==> config.mk <==
export PLATFORM = asap7
export DESIGN_NAME = branch_target_buffer_flat
export DESIGN_NICKNAME = d
export VERILOG_FILES = /design/src/rtl/btb_pkg.sv /design/src/rtl/branch_target_buffer_if.sv /design/src/rtl/bp_sat_ctr2.sv /design/src/rtl/branch_target_buffer.sv /design/src/flat_wrapper.sv
export SDC_FILE = /design/constraint.sdc
export NUM_CORES = 1
export LEC_CHECK = 0
export BUFFER_PORTS_ARGS = -buffer_cell BUFx4_ASAP7_75t_R
export CORE_UTILIZATION = 63
export CORNER = WC
export DETAILED_ROUTE_END_ITERATION = 16
export GPL_TIMING_DRIVEN = 0
export MAX_ROUTING_LAYER = M5
export PLACE_DENSITY = 0.88
export SLEW_MARGIN = 20
export SYNTH_ARGS = -nofsm -noshare
export SYNTH_HDL_FRONTEND = slang
export SYNTH_SLANG_ARGS = --single-unit
==> constraint.sdc <==
# times in ps, capacitances in fF
create_clock -name clk -period 1030 [get_ports clk]
set_clock_uncertainty 5 [all_clocks]
set_input_delay 154.5 -clock clk [delete_from_list [all_inputs] [get_ports clk]]
set_output_delay 154.5 -clock clk [all_outputs]
set_load 2 [all_outputs]
==> src/rtl/btb_pkg.sv <==
// Shared types and helpers for the branch target buffer: counter codes, entry layout,
// and PC index/tag extraction for a given index width.
package btb_pkg;

  localparam int CTR_W = 2;

  typedef enum logic [CTR_W-1:0] {
    SNT = 2'b00,
    WNT = 2'b01,
    WT  = 2'b10,
    ST  = 2'b11
  } ctr_e;

  // Tag is held at its widest possible size (IDX_W = 0); upper bits stay zero.
  typedef struct packed {
    logic        valid;
    logic [29:0] tag;
    logic [31:0] target;
    ctr_e        ctr;
  } btb_entry_t;

  function automatic logic [29:0] pc_idx(input logic [29:0] word, input int idx_w);
    return word & ((30'd1 << idx_w) - 30'd1);
  endfunction

  function automatic logic [29:0] pc_tag(input logic [29:0] word, input int idx_w);
    return word >> idx_w;
  endfunction

endpackage

==> src/rtl/branch_target_buffer_if.sv <==
// Lookup, training and statistics signals of the branch target buffer.
// master = fetch/EX side, slave = the BTB itself.
interface branch_target_buffer_if;
  logic        en;
  logic        inv_all_i;
  logic [31:0] pc_i;
  logic [31:0] EX_pc_i;
  logic        EX_is_br_i;
  logic        EX_br_taken_i;
  logic [31:0] EX_br_target_i;
  logic        EX_bp_pred_taken_i;
  logic        bp_pred_taken_o;
  logic [31:0] bp_pred_target_o;
  logic [31:0] stat_br_cnt_o;
  logic [31:0] stat_miss_cnt_o;

  modport master (
    output en, inv_all_i, pc_i, EX_pc_i, EX_is_br_i, EX_br_taken_i,
           EX_br_target_i, EX_bp_pred_taken_i,
    input  bp_pred_taken_o, bp_pred_target_o, stat_br_cnt_o, stat_miss_cnt_o
  );

  modport slave (
    input  en, inv_all_i, pc_i, EX_pc_i, EX_is_br_i, EX_br_taken_i,
           EX_br_target_i, EX_bp_pred_taken_i,
    output bp_pred_taken_o, bp_pred_target_o, stat_br_cnt_o, stat_miss_cnt_o
  );
endinterface

==> src/rtl/bp_sat_ctr2.sv <==
// Combinational 2-bit saturating counter step: increment on taken, decrement otherwise.
module bp_sat_ctr2
  import btb_pkg::*;
(
  input  ctr_e ctr_i,
  input  logic taken_i,
  output ctr_e ctr_o
);

  always_comb begin
    ctr_o = ctr_i;
    if (taken_i) begin
      if (ctr_i != ST) ctr_o = ctr_e'(ctr_i + 2'd1);
    end else begin
      if (ctr_i != SNT) ctr_o = ctr_e'(ctr_i - 2'd1);
    end
  end

endmodule

==> src/rtl/branch_target_buffer.sv <==
// Direct-mapped BTB with 2-bit direction counters, zero-latency lookup, EX-side training.
// Optional statistics counters are enabled by defining BTB_STATS_EN.
module branch_target_buffer
  import btb_pkg::*;
#(
  parameter int ENTRIES = 16
) (
  input logic                  clk,
  input logic                  rst_n,
  branch_target_buffer_if.slave btb
);

  localparam int IDX_W = $clog2(ENTRIES);
  localparam int TAG_W = 30 - IDX_W;

  btb_entry_t tbl_q [ENTRIES];

  logic [IDX_W-1:0] lk_idx;
  logic [TAG_W-1:0] lk_tag;
  logic             lk_hit;

  logic [IDX_W-1:0] tr_idx;
  logic [TAG_W-1:0] tr_tag;
  logic             tr_hit;
  logic             train_ev;
  ctr_e             tr_ctr_nxt;

  assign lk_idx = IDX_W'(pc_idx(btb.pc_i[31:2], IDX_W));
  assign lk_tag = TAG_W'(pc_tag(btb.pc_i[31:2], IDX_W));
  assign lk_hit = tbl_q[lk_idx].valid && (tbl_q[lk_idx].tag == 30'(lk_tag));

  // Lookup sees the registered table only, so a same-cycle train is not bypassed.
  always_comb begin
    btb.bp_pred_taken_o  = lk_hit && tbl_q[lk_idx].ctr[1];
    btb.bp_pred_target_o = 32'h0;
    if (btb.bp_pred_taken_o) btb.bp_pred_target_o = tbl_q[lk_idx].target;
  end

  assign tr_idx   = IDX_W'(pc_idx(btb.EX_pc_i[31:2], IDX_W));
  assign tr_tag   = TAG_W'(pc_tag(btb.EX_pc_i[31:2], IDX_W));
  assign tr_hit   = tbl_q[tr_idx].valid && (tbl_q[tr_idx].tag == 30'(tr_tag));
  assign train_ev = btb.en && btb.EX_is_br_i && !btb.inv_all_i;

  bp_sat_ctr2 u_sat_ctr (
    .ctr_i   (tbl_q[tr_idx].ctr),
    .taken_i (btb.EX_br_taken_i),
    .ctr_o   (tr_ctr_nxt)
  );

  always_ff @(posedge clk) begin
    if (!rst_n) begin
      for (int i = 0; i < ENTRIES; i++) begin
        tbl_q[i].valid <= 1'b0;
        tbl_q[i].ctr   <= WNT;
      end
    end else if (btb.inv_all_i) begin
      for (int i = 0; i < ENTRIES; i++) tbl_q[i].valid <= 1'b0;
    end else if (train_ev) begin
      if (btb.EX_br_taken_i) begin
        tbl_q[tr_idx].target <= btb.EX_br_target_i;
        if (tr_hit) begin
          tbl_q[tr_idx].ctr <= tr_ctr_nxt;
        end else begin
          tbl_q[tr_idx].valid <= 1'b1;
          tbl_q[tr_idx].tag   <= 30'(tr_tag);
          tbl_q[tr_idx].ctr   <= WT;
        end
      end else if (tr_hit) begin
        tbl_q[tr_idx].ctr <= tr_ctr_nxt;
      end
    end
  end

`ifdef BTB_STATS_EN
  logic [31:0] br_cnt_q, br_cnt_d;
  logic [31:0] miss_cnt_q, miss_cnt_d;

  always_comb begin
    br_cnt_d   = br_cnt_q;
    miss_cnt_d = miss_cnt_q;
    if (train_ev) begin
      br_cnt_d = br_cnt_q + 32'd1;
      if (btb.EX_bp_pred_taken_i != btb.EX_br_taken_i) miss_cnt_d = miss_cnt_q + 32'd1;
    end
  end

  always_ff @(posedge clk) begin
    if (!rst_n) begin
      br_cnt_q   <= 32'h0;
      miss_cnt_q <= 32'h0;
    end else begin
      br_cnt_q   <= br_cnt_d;
      miss_cnt_q <= miss_cnt_d;
    end
  end

  assign btb.stat_br_cnt_o   = br_cnt_q;
  assign btb.stat_miss_cnt_o = miss_cnt_q;
`else
  assign btb.stat_br_cnt_o   = 32'h0;
  assign btb.stat_miss_cnt_o = 32'h0;
`endif

endmodule

==> src/flat_wrapper.sv <==
// flat-port wrapper written by rule: the top's interface ports become plain ports
module branch_target_buffer_flat import btb_pkg::*;
#(
  parameter int ENTRIES = 16
)
  (clk, rst_n, btb_en, btb_inv_all_i, btb_pc_i, btb_EX_pc_i, btb_EX_is_br_i, btb_EX_br_taken_i, btb_EX_br_target_i, btb_EX_bp_pred_taken_i, btb_bp_pred_taken_o, btb_bp_pred_target_o, btb_stat_br_cnt_o, btb_stat_miss_cnt_o);
  branch_target_buffer_if btb_i ();
  input logic clk;
  input logic rst_n;
  input wire logic [$bits(btb_i.en)-1:0] btb_en;
  input wire logic [$bits(btb_i.inv_all_i)-1:0] btb_inv_all_i;
  input wire logic [$bits(btb_i.pc_i)-1:0] btb_pc_i;
  input wire logic [$bits(btb_i.EX_pc_i)-1:0] btb_EX_pc_i;
  input wire logic [$bits(btb_i.EX_is_br_i)-1:0] btb_EX_is_br_i;
  input wire logic [$bits(btb_i.EX_br_taken_i)-1:0] btb_EX_br_taken_i;
  input wire logic [$bits(btb_i.EX_br_target_i)-1:0] btb_EX_br_target_i;
  input wire logic [$bits(btb_i.EX_bp_pred_taken_i)-1:0] btb_EX_bp_pred_taken_i;
  output wire logic [$bits(btb_i.bp_pred_taken_o)-1:0] btb_bp_pred_taken_o;
  output wire logic [$bits(btb_i.bp_pred_target_o)-1:0] btb_bp_pred_target_o;
  output wire logic [$bits(btb_i.stat_br_cnt_o)-1:0] btb_stat_br_cnt_o;
  output wire logic [$bits(btb_i.stat_miss_cnt_o)-1:0] btb_stat_miss_cnt_o;
  assign btb_i.en = btb_en;
  assign btb_i.inv_all_i = btb_inv_all_i;
  assign btb_i.pc_i = btb_pc_i;
  assign btb_i.EX_pc_i = btb_EX_pc_i;
  assign btb_i.EX_is_br_i = btb_EX_is_br_i;
  assign btb_i.EX_br_taken_i = btb_EX_br_taken_i;
  assign btb_i.EX_br_target_i = btb_EX_br_target_i;
  assign btb_i.EX_bp_pred_taken_i = btb_EX_bp_pred_taken_i;
  assign btb_bp_pred_taken_o = btb_i.bp_pred_taken_o;
  assign btb_bp_pred_target_o = btb_i.bp_pred_target_o;
  assign btb_stat_br_cnt_o = btb_i.stat_br_cnt_o;
  assign btb_stat_miss_cnt_o = btb_i.stat_miss_cnt_o;
  branch_target_buffer #(.ENTRIES(ENTRIES)) u_core (.clk(clk), .rst_n(rst_n), .btb(btb_i));
endmodule
==> flow_summary_export.csv, run 1 <==
group,metric,value,unit
timing,timing_max_transition_violations_final,0,
setup_path,crit_fanout,10,
floorplanning,die_width,36.72,um
clock_tree,clk_root_buffer_cell,"BUFx8",
logic_synthesis,netlist_area,759.5,sq um
cells_and_area,drive_gt1_share,32.02,%
setup_path,setup.worst_path.end_class,"output pin",
logic_synthesis,combinational_family_with_the_most_area_after_synthesis,"compound AO/OA/AOI/OAI gates",
cells_and_area,postLayoutCellArea,815.3,sq um
setup_path,worst_r2r_endpoint,"u_core.tbl_q[10][52]$_DFFE_PP_",
clock_tree,clock_tree_from_tritoncts,"built",
placement,pre_cts_slack,-172.3,ps
clock_tree,htreeDepth,2,
timing,timing.final.ws_setup,-50.04,ps
drt,drc_errors,0,
drt,routed-via-count,65390,
drt,routed_wirelength,26660,um
pwr,cellPowerDensity,2638,nW/um^2
logic_synthesis,synth_ff_type,"DFFHQNx1",
logic_synthesis,synthCells,6356,
drt,routed_via_density,9.390,
clock_tree,cts_hold_repair.buffers,0,
floorplanning,die_height,36.72,um
setup_path,worstPathArrival,921,ps
logic_synthesis,syn_area_per_cell,0.1195,sq um
clock_tree,cts_sinks,976,
floorplanning,ioPinCount,200,
drt,drt_first_iter_violations,2623,
timing,final-hold-violation-count,0,
clock_tree,path_clk_slew,28,ps
timing,worst_pin_slew,147.0,ps
timing,achievable-frequency,925.9,MHz
placement,numPortBuffers,109,
cells_and_area,growth_of_design_area_from_synthesis_to_finish,7.352,%
timing,grt_setup_unrepaired,"true",
timing,setup_violations,33,
setup_path,worst_setup_path_startpoint,"btb_pc_i[3]",
clock_tree,numCtsBuffers,53,
drt,wl_per_cell,3.828,um
logic_synthesis,synth-compound-area-share,27.29,%
setup_path,critical_path.endpoint,"btb_bp_pred_target_o[6]",
cells_and_area,final_net_count,6702,
placement,placed_instance_area,782.7,sq um
placement,post-dp-hpwl,19720,um
logic_synthesis,synth.top_cell.area_share,37.47,%
logic_synthesis,synth_adder_area_share,0.01728,%
logic_synthesis,synth.ff_latch_count,976,
placement,last_weighted_congestion_value_of_the_routability_driven_placer,1.065,
logic_synthesis,yosys.area_share.simple,24.57,%
setup_path,critical_path_class,"in -> out",
run_status,outcome,"finished with violations",
run_status,violations,"negative setup slack",
global_route,largest_net_degree_at_the_start_of_global_routing,27,
setup_path,worst-endpoint-required,871,ps
global_route,overflow,0,
logic_synthesis,total_number_of_yosys_warnings,1,
cells_and_area,regMostFlops,"u_core.tbl_q",
run,max-cap-violations,0,
setup_path,cp-start-kind,"input port",
timing,relSlewSlack,54.07,%
logic_synthesis,synth_cell_type_count,43,
setup_path,rr_worst_depth,14,
clock_tree,clock_latency,174,ps
drt,ant_nets,0,
timing,post-route-period-util,104.9,%
logic_synthesis,synth_area_leader_cell,"DFFHQNx1",
logic_synthesis,fraction_of_the_yosys_area_taken_by_sequential_cells,37.47,%
global_route,grt_pass1_wl,36270,um
global_route,globalRouteTotalUtil,29.47,%
setup_path,crit-reg2reg-launch,"u_core.tbl_q[11][47]$_DFFE_PP_",
global_route,number_of_global_route_vias_before_repair,54440,
timing,post-route-min-period,1080,ps
pwr,worst_voltage_drop_across_the_vdd_grid,0.001728,V
floorplanning,rows,128,
drt,drt_pass1_iterations,8,
cells_and_area,number_of_flip_flops_under_the_largest_register_name,976,
cells_and_area,n_antenna_cell,0,
logic_synthesis,synth.area.top_cells,"DFFHQNx1 37%, NAND2x1 11%, OA211x2 9.4%",
floorplanning,initial_core_util,63.39,%
clock_tree,maximum_clock_insertion_buffer_count,3,
pwr,power.static_leakage,10170,nW
min_path,worst_hold_path_type,"in -> reg",
logic_synthesis,synthXorXnorAreaFrac,0.8447,%
logic_synthesis,synthArstFlopShare,0,%
setup_path,rrSetupSlack,127,ps
cells_and_area,largest_registers,"u_core.tbl_q: 976 flops",
floorplanning,die_area,1348,sq um
floorplanning,core_region_area,1198,sq um
[critical path, cell delays in order]
cell	delay, ps
BUFx2	41
BUFx2	72
BUFx2	95
BUFx3	83
OA21x2	52
OAI21x1	28
OA211x2	65
NOR2x1	34
OA211x2	49
AND5x2	78
BUFx6f	45
BUFx6f	30
OA21x2	43
BUFx6f	31
[cell type report]
cell class | instances | area (sq um)
Tap cell | 321 | 9.360
Buffer | 663 | 52.02
Multi-Input combinational cell | 4169 | 400.8
Inverter | 547 | 23.97
Timing Repair Buffer | 125 | 14.24
Clock inverter | 23 | 4.651
Clock buffer | 76 | 22.92
Sequential cell | 976 | 284.6
Fill cell | 6098 | 382.8
Tie cell | 64 | 2.799
[layer usage]
layer  vias to the layer above  GRT usage, %  wire length (um)
M6                           0             -                 0
M7                           -             -                 0
M2                       33460         44.33              6841
M5                           0         10.93              2418
M3                        8415         46.31             12320
M4                        1930         9.470              5075
M1                       21590             -                 -
[logic make-up (layout without fill, tap and decap cells)]
| logic type | count (synthesis) | count (layout) |
|---|---|---|
| buffers and inverters | 1210 | 1434 |
| flip-flops | 976 | 976 |
| adder cells (fa/ha/maj) | 1 | 1 |
| other | 1 | 64 |
| XOR/XNOR | 40 | 40 |
| AND/OR/NAND/NOR | 2117 | 2117 |
| AO/OA/AOI/OAI | 2011 | 2011 |
[power breakdown]
part	switching (mW)	total, mW	internal [mW]
logic	0.194	0.386	0.185
clock network	0.343	0.736	0.393
registers	0.0490	1.03	0.977
[metrics by stage]
step                      power (mW)  instances  hold slack (ps)  util [%]  TNS [ps]
after floorplan                1.345       6419            73.86         -         0
after global placement         1.418       6849            77.57     65.33     -9188
after detailed placement       1.423       6849            78.32     65.33     -9995
after CTS                      2.121       6964            30.85     67.99    -199.7
after global routing           2.166       6964            28.56     68.05    -735.6
final                          2.151       6964            35.35     68.05     -1165
[what timing repair did]
item / 4_1_cts / 5_1_grt
setup buffers: 14 / 0
cloned: 2 / 0
gates resized for setup: 132 / 25
pin swaps: 8 / 1
endpoints found under the setup margin: 33 / 33
[cells in the mapped netlist (all sizes together) (15+ instances only)]
cell	instances
BUF	663
OR2	22
AO33	16
NAND2	964
OA21	422
OA211	610
OR3	207
OAI21	58
AO32	19
OR4	40
AND3	153
AND2	103
NOR2	602
AND4	15
AO21	813
INV	547
AOI21	27
DFFHQN	976
XNOR2	31
[how the worst min path moves through the flow]
stage,depth (start not counted),to,slack (ps),from
floorplan,1,u_core.tbl_q[9][60]$_SDFF_PP1_,74,u_core.tbl_q[9][60]$_SDFF_PP1_
global placement,1,u_core.tbl_q[0][60]$_SDFFE_PP1P_,78,u_core.tbl_q[0][60]$_SDFFE_PP1P_
detailed placement,1,u_core.tbl_q[13][60]$_SDFF_PP1_,78,u_core.tbl_q[13][60]$_SDFF_PP1_
CTS,2,u_core.tbl_q[3][7]$_DFFE_PP_,31,btb_EX_br_target_i[5]
global route,2,u_core.tbl_q[1][7]$_DFFE_PP_,29,btb_EX_br_target_i[5]
finish,2,u_core.tbl_q[3][7]$_DFFE_PP_,35,btb_EX_br_target_i[5]
[cell usage in the layout, fill, tap and decap left out, drive strengths merged, types with 15 or more instances in the layout]
cell type / count
AND2: 103
AND3: 153
AND4: 15
AO21: 813
AO32: 19
AO33: 16
AOI21: 27
BUF: 864
DFFHQN: 976
INV: 562
NAND2: 964
NOR2: 602
OA21: 422
OA211: 610
OAI21: 58
OR2: 22
OR3: 207
OR4: 40
TIELO: 64
XNOR2: 31
No activity file was read; power rests on OpenSTA's default activity.
==> run 2: changes to the inputs <==
--- a/config.mk
+++ b/config.mk
@@ -5,6 +5,7 @@
 export SDC_FILE = /design/constraint.sdc
 export NUM_CORES = 1
 export LEC_CHECK = 0
+export ABC_AREA = 1
 export BUFFER_PORTS_ARGS = -buffer_cell BUFx4_ASAP7_75t_R
 export CORE_UTILIZATION = 63
 export CORNER = WC
@@ -12,6 +13,7 @@
 export GPL_TIMING_DRIVEN = 0
 export MAX_ROUTING_LAYER = M5
 export PLACE_DENSITY = 0.88
+export SETUP_SLACK_MARGIN = 5.0
 export SLEW_MARGIN = 20
 export SYNTH_ARGS = -nofsm -noshare
 export SYNTH_HDL_FRONTEND = slang
==> run 2 against run 1 <==
  * The flow still finishes with violations (negative setup slack)
  * Flip-flop and latch count stayed put
  * Cell count is 1.5% higher
  * Sequential power hardly changed
  * Global-route usage is 0.58 points higher
  * Sequential share of layout area is 0.99 points lower
  * Worst setup slack better by 45 ps
  * Largest cell class unchanged
==> flow_summary_export.csv, run 2 <==
group,metric,value,unit
placement,post-dp-hpwl,20160,um
placement,numPortBuffers,116,
setup_path,critical_path_class,"in -> out",
cells_and_area,final_common_cell,"AO21x1",
global_route,globalRouteTotalUtil,30.05,%
clock_tree,clock_latency,173,ps
logic_synthesis,synth_ff_type,"DFFHQNx1",
setup_path,critical_path.endpoint,"btb_bp_pred_target_o[22]",
run_status,outcome,"finished with violations",
drt,wl_per_cell,3.969,um
floorplanning,die_height,37.40,um
drt,routed_wirelength,28060,um
cells_and_area,largest_registers,"u_core.tbl_q: 976 flops",
clock_tree,clock_tree_from_tritoncts,"built",
min_path,worst_hold_path_type,"in -> reg",
cells_and_area,number_of_flip_flops_under_the_largest_register_name,976,
drt,drt_pass1_iterations,6,
drt,ant_nets,0,
pwr,totalPowerFinal,2.168,mW
logic_synthesis,synth.area.top_cells,"DFFHQNx1 36%, AO21x1 21%, NOR2x1 15%",
timing,achievable-frequency,966.6,MHz
logic_synthesis,synth.top_cell.area_share,36.05,%
run,max-cap-violations,0,
setup_path,rrSetupSlack,220,ps
logic_synthesis,total_number_of_yosys_warnings,1,
floorplanning,die_width,37.40,um
logic_synthesis,synth.ff_latch_count,976,
clock_tree,path_clk_slew,25,ps
setup_path,worst_r2r_endpoint,"u_core.tbl_q[15][50]$_DFFE_PP_",
timing,setup_violations,1,
setup_path,rr_worst_depth,17,
floorplanning,initial_core_util,63.59,%
setup_path,worst_setup_path_startpoint,"btb_pc_i[2]",
setup_path,setup.worst_path.end_class,"output pin",
clock_tree,htreeDepth,2,
logic_synthesis,synth_area_leader_cell,"DFFHQNx1",
timing,final-hold-violation-count,0,
timing,post-route-min-period,1035,ps
logic_synthesis,synthCells,6468,
timing,setup_tns,-4.585,ps
setup_path,worst-endpoint-required,871,ps
clock_tree,cts_hold_repair.buffers,0,
logic_synthesis,synth_most_common_cell,"AO21x1",
global_route,grt_pass1_wl,37730,um
pwr,cellPowerDensity,2583,nW/um^2
run_status,violations,"negative setup slack",
clock_tree,numCtsBuffers,53,
cells_and_area,num-fill-cells,6324,
timing,relSlewSlack,32.07,%
setup_path,worstPathArrival,875,ps
clock_tree,maximum_clock_insertion_buffer_count,3,
placement,last_weighted_congestion_value_of_the_routability_driven_placer,0.8718,
cells_and_area,drive_gt1_share,15.80,%
drt,drc_errors,0,
floorplanning,core_region_area,1241,sq um
timing,timing_max_transition_violations_final,0,
logic_synthesis,syn_area_per_cell,0.1221,sq um
setup_path,crit-reg2reg-launch,"u_core.tbl_q[6][55]$_DFFE_PP_",
timing,grt_setup_unrepaired,"false",
timing,fin_hold_ws,27.52,ps
global_route,largest_net_degree_at_the_start_of_global_routing,26,
floorplanning,rows,130,
logic_synthesis,synthArstFlopShare,0,%
timing,worst_pin_slew,217.4,ps
cells_and_area,utilization,67.58,%
cells_and_area,regMostFlops,"u_core.tbl_q",
pwr,power.static_leakage,10090,nW
cells_and_area,n_antenna_cell,0,
setup_path,crit_fanout,10,
timing,timing.final.ws_setup,-4.585,ps
clock_tree,cts_sinks,976,
drt,drt_first_iter_violations,1632,
logic_synthesis,synth_cell_type_count,44,
pwr,worst_voltage_drop_across_the_vdd_grid,0.001630,V
logic_synthesis,ys_top_cells_by_count,"1876 x AO21x1, 1309 x NOR2x1, 976 x DFFHQNx1, 476 x BUFx2, 331 x OAI21x1",
drt,routed_via_density,9.283,
cells_and_area,growth_of_design_area_from_synthesis_to_finish,6.281,%
logic_synthesis,fraction_of_the_yosys_area_taken_by_sequential_cells,36.05,%
timing,post-route-period-util,100.4,%
clock_tree,clk_root_buffer_cell,"BUFx8",
cells_and_area,final_net_count,6811,
global_route,overflow,0,
floorplanning,die_area,1399,sq um
logic_synthesis,netlist_area,789.4,sq um
drt,routed-via-count,65640,
setup_path,cp-start-kind,"input port",
cells_and_area,most_frequent_cells_in_the_layout,"1876 x AO21x1, 1307 x NOR2x1, 976 x DFFHQNx1",
floorplanning,ioPinCount,200,
global_route,number_of_global_route_vias_before_repair,55240,
-- run 2: cell types whose count changed after synthesis, sizes merged, moves of 278 or more --
cell | before | now
AOI21 | 27 | 305
NOR2 | 602 | 1315
NAND2 | 964 | 267
AO21 | 813 | 1878
OA211 | 610 | 4
OA21 | 422 | 49
-- run 2: through the flow --
step | worst slack [ps] | area (sq um) | cells
floorplan | 157.0 | 792.2 | 6531
global placement | -100.8 | 813.5 | 6973
detailed placement | -104.4 | 813.5 | 6973
CTS | 5.443 | 838.0 | 7067
global route | 8.753 | 839.0 | 7071
finish | -4.585 | 839.0 | 7071
-- run 2: kinds of logic after synthesis --
group	count (synthesis)	synth area share, %
AOI/OAI and AO/OA	2654	32.39
xor gates and xnor gates	11	0.2235
adders and majority gates	2	0.03324
buffers and inverters	914	8.889
DFF	976	36.05
other	1	0.005541
and+or+nand+nor	1910	22.40
-- run 2: timing repair --
action / CTS / global route
gates cloned: 0 / 3
setup buffers: 2 / 1
resized for setup: 41 / 39
pin swaps: 2 / 3
endpoints found under the setup margin: 33 / 33
endpoints found under the hold margin: 0 / 0
-- run 2: report_power, final --
group          switching [mW]  internal, mW
clock                   0.329         0.352
sequential             0.0605         0.996
combinational           0.230         0.190
-- run 2: worst min path at each step --
stage / slack, ps / cells after the start / start / end
after floorplan: 69 / 1 / u_core.tbl_q[2][0]$_DFFE_PP_ / u_core.tbl_q[2][0]$_DFFE_PP_
after global placement: 72 / 1 / u_core.tbl_q[9][0]$_SDFFCE_PN1P_ / u_core.tbl_q[9][0]$_SDFFCE_PN1P_
after detailed placement: 73 / 1 / u_core.tbl_q[0][0]$_DFFE_PP_ / u_core.tbl_q[0][0]$_DFFE_PP_
after CTS: 27 / 2 / btb_EX_pc_i[9] / u_core.tbl_q[2][37]$_DFFE_PP_
after global routing: 25 / 2 / btb_EX_pc_i[9] / u_core.tbl_q[2][37]$_DFFE_PP_
final: 28 / 2 / btb_EX_pc_i[17] / u_core.tbl_q[2][45]$_DFFE_PP_
-- run 2: area by class of cell --
| class | instances | area, sq um | area share [%] |
|---|---|---|---|
| Timing Repair Buffer | 122 | 12.58 | 1.500 |
| Clock inverter | 13 | 1.852 | 0.2207 |
| Inverter | 281 | 12.77 | 1.522 |
| Buffer | 633 | 58.67 | 6.993 |
| Tap cell | 326 | 9.506 | 1.133 |
| Sequential cell | 976 | 284.6 | 33.92 |
| Multi-Input combinational cell | 4577 | 434.8 | 51.83 |
| Clock buffer | 79 | 21.37 | 2.548 |
| Tie cell | 64 | 2.799 | 0.3337 |
-- run 2: per-layer routing --
| layer | wire [um] | track usage (%) | vias to the layer above |
|---|---|---|---|
| M4 | 5457 | 10.98 | 1646 |
| M3 | 12890 | 46.14 | 8018 |
| M2 | 7122 | 44.40 | 34020 |
| M1 | - | - | 21960 |
| M6 | 0 | - | 0 |
| M7 | 0 | - | - |
| M5 | 2593 | 12.20 | 0 |
-- run 2: critical path, stage by stage --
cell and delay (ps):
BUFx2 40, BUFx3 58, BUFx3 67, BUFx3 76, BUFx2 70, BUFx2 75
BUFx2 82, AO21x1 52, AO32x1 57, OA22x2 50, NOR3x1 27, BUFx4 46
==> run 3: changes to the inputs <==
--- a/config.mk
+++ b/config.mk
@@ -7,12 +7,12 @@
 export LEC_CHECK = 0
 export ABC_AREA = 1
 export BUFFER_PORTS_ARGS = -buffer_cell BUFx4_ASAP7_75t_R
-export CORE_UTILIZATION = 63
+export CORE_UTILIZATION = 65
 export CORNER = WC
 export DETAILED_ROUTE_END_ITERATION = 16
 export GPL_TIMING_DRIVEN = 0
 export MAX_ROUTING_LAYER = M5
-export PLACE_DENSITY = 0.88
+export PLACE_DENSITY = 0.9
 export SETUP_SLACK_MARGIN = 5.0
 export SLEW_MARGIN = 20
 export SYNTH_ARGS = -nofsm -noshare
==> constraint.sdc (replaced) <==
# times in ps, capacitances in fF
create_clock -name clk -period 1230 [get_ports clk]
set_clock_uncertainty 5 [all_clocks]
set_input_delay 184.5 -clock clk [delete_from_list [all_inputs] [get_ports clk]]
set_output_delay 184.5 -clock clk [all_outputs]
set_load 5 [all_outputs]
==> run 3 against run 2 <==
  * The run now ends clean
  * Worst setup slack better by 12 ps
  * Count of clock-buffer cells in the layout up 4
  * Via count up 1.4%
  * Largest power group unchanged
==> flow_summary_export.csv, run 3 (synthesis results as in run 2) <==
group,metric,value,unit
global_route,grt_use_m4,10.42,%
pwr,totalPowerFinal,1.821,mW
pwr,share_comb_of_total_power,19.8,%
pwr,sequentialPowerShare,48.8,%
timing,timing_max_transition_violations_final,0,
pwr,cellPowerDensity,2176,nW/um^2
timing,fin_hold_ws,58.99,ps
drt,ant_nets,0,
min_path,min_to,"u_core.tbl_q[2][45]$_DFFE_PP_",
floorplanning,initial_core_util,65.68,%
min_path,hold_depth,2,
clock_tree,cts_sinks,976,
pwr,worst_voltage_drop_across_the_vdd_grid,0.001303,V
global_route,overflow,0,
cells_and_area,drive_gt1_share,15.71,%
timing,worst_pin_slew,221.9,ps
drt,routed_via_density,9.420,
cells_and_area,most_frequent_cells_in_the_layout,"1876 x AO21x1, 1309 x NOR2x1, 976 x DFFHQNx1",
drt,detailroute.wirelength.m3,12970,um
drt,drt_first_iter_violations,1902,
setup_path,worst-endpoint-required,1041,ps
run_status,outcome,"finished, final reports clean",
placement,numPortBuffers,116,
global_route,grt_pass1_wl,37840,um
drt,drc_errors,0,
floorplanning,die_height,36.85,um
setup_path,rr_worst_depth,17,
clock_tree,numCtsBuffers,53,
clock_tree,clock_latency,170,ps
min_path,worst_hold_path_type,"in -> reg",
floorplanning,rows,128,
global_route,grt_use_m2,46.40,%
setup_path,crit_fanout,10,
setup_path,critical-path-top-delay-family,"buffers and inverters",
floorplanning,core_region_area,1202,sq um
clock_tree,clk_root_buffer_cell,"BUFx8",
pwr,cell_internal_pwr,1.292,mW
setup_path,worst_r2r_endpoint,"u_core.tbl_q[15][58]$_DFFE_PP_",
drt,routed_wirelength,27960,um
clock_tree,post-cts-setup-buffers,0,
cells_and_area,regMostFlops,"u_core.tbl_q",
placement,last_weighted_congestion_value_of_the_routability_driven_placer,0.9011,
pwr,switching_share,28.52,%
floorplanning,ioPinCount,200,
floorplanning,die_area,1358,sq um
timing,post-route-period-util,99.37,%
pwr,power.switching,519.4,uW
clock_tree,maximum_clock_insertion_buffer_count,3,
setup_path,crit-reg2reg-launch,"u_core.tbl_q[5][55]$_DFFE_PP_",
setup_path,worstPathArrival,1033,ps
drt,route.m4.wl,5571,um
floorplanning,die_width,36.85,um
placement,placed_cells,6968,
setup_path,critical_path.slowest_cell,"BUFx2",
pwr,power.static_leakage,10030,nW
timing,achievable-frequency,818.2,MHz
timing,timing.final.ws_setup,7.743,ps
global_route,largest_net_degree_at_the_start_of_global_routing,25,
global_route,grt_util_m3,48.43,%
timing,final-hold-violation-count,0,
setup_path,path_cells,"BUFx2, INVx1, BUFx2, BUFx2, BUFx2, BUFx2, BUFx2, BUFx2, AOI21x1, NOR3x1, OA21x2, AO21x1, NOR3x1, BUFx4",
global_route,globalRouteTotalUtil,30.88,%
timing,setup_violations,0,
setup_path,critical_path_class,"in -> out",
min_path,hold_path.startpoint,"btb_EX_pc_i[17]",
setup_path,setup.worst_path.end_class,"output pin",
drt,drt-m2-wl,6996,um
cells_and_area,growth_of_design_area_from_synthesis_to_finish,6.038,%
drt,wl_per_cell,3.958,um
timing,post-route-min-period,1222,ps
drt,drt_pass1_iterations,6,
drt,routed-via-count,66540,
setup_path,rrSetupSlack,410,ps
cells_and_area,final-instance-count-excl-fill,7064,
timing,grt_setup_unrepaired,"false",
global_route,grt.busiest_layer,"M3",
clock_tree,path_clk_slew,26,ps
cells_and_area,final_common_cell,"AO21x1",
placement,pre_cts_slack,33.89,ps
global_route,number_of_global_route_vias_before_repair,55740,
timing,relSlewSlack,30.67,%
pwr,pwr-share-clk,31.4,%
cells_and_area,largest_registers,"u_core.tbl_q: 976 flops",
clock_tree,clock_tree_from_tritoncts,"built",
run,max-cap-violations,0,
setup_path,critical_path.n_buffers_inverters,9,
clock_tree,htreeDepth,2,
placement,post-dp-hpwl,20080,um
cells_and_area,final_net_count,6805,
setup_path,critical-path-top-cell-by-count,"BUFx2",
setup_path,cp_slowest_stage_delay,99,ps
cells_and_area,n_antenna_cell,0,
setup_path,cp-start-kind,"input port",
timing,setup_tns,0,ps
cells_and_area,number_of_flip_flops_under_the_largest_register_name,976,
## run 3: timing repair
item / in CTS / in global routing
endpoints found under the setup margin: 0 / 30
resized for setup: 0 / 1
hold buffers: 0 / 0
## run 3: area by class of cell
| class | instances | area, sq um |
|---|---|---|
| flip-flops and latches | 976 | 284.6 |
| fillers | 5967 | 364.8 |
| tie cells | 64 | 2.799 |
| plain buffers | 633 | 57.45 |
| well taps | 321 | 9.360 |
| repair buffers | 116 | 11.84 |
| clock buffers | 83 | 21.97 |
| inverters | 281 | 12.73 |
| clock inverters | 13 | 1.604 |
| multi-input cells | 4577 | 434.7 |
## run 3: routing by layer
layer	share of wire, %	vias to the layer above
M1	-	21950
M2	25	34260
M3	46	8608
M4	20	1731
M5	8.7	0
M6	0	0
M7	0	-
## run 3: through the flow
step	utilization [%]	area, sq um
after floorplan	-	792.2
after global placement	67.68	813.4
after detailed placement	67.68	813.4
after CTS	69.64	837.0
after global routing	69.65	837.1
final	69.65	837.1
## run 3: worst max-delay path by stage
| stage | start | endpoint | cells after the start |
|---|---|---|---|
| after CTS | btb_pc_i[2] | btb_bp_pred_target_o[22] | 16 |
| after detailed placement | btb_pc_i[2] | btb_bp_pred_target_o[22] | 16 |
| final | btb_pc_i[2] | btb_bp_pred_target_o[29] | 14 |
| after global placement | btb_pc_i[2] | btb_bp_pred_target_o[22] | 16 |
| after floorplan | btb_pc_i[2] | btb_bp_pred_target_o[10] | 15 |
| after global routing | btb_pc_i[2] | btb_bp_pred_target_o[25] | 14 |
## run 3: power groups by stage
stage / clock network, mW / registers, mW / logic [mW]
after floorplan: 0 / 0.904 / 0.286
after global routing: 0.580 / 0.890 / 0.365
after global placement: 0 / 0.910 / 0.343
after detailed placement: 0 / 0.911 / 0.348
final: 0.572 / 0.888 / 0.361
after CTS: 0.558 / 0.887 / 0.349
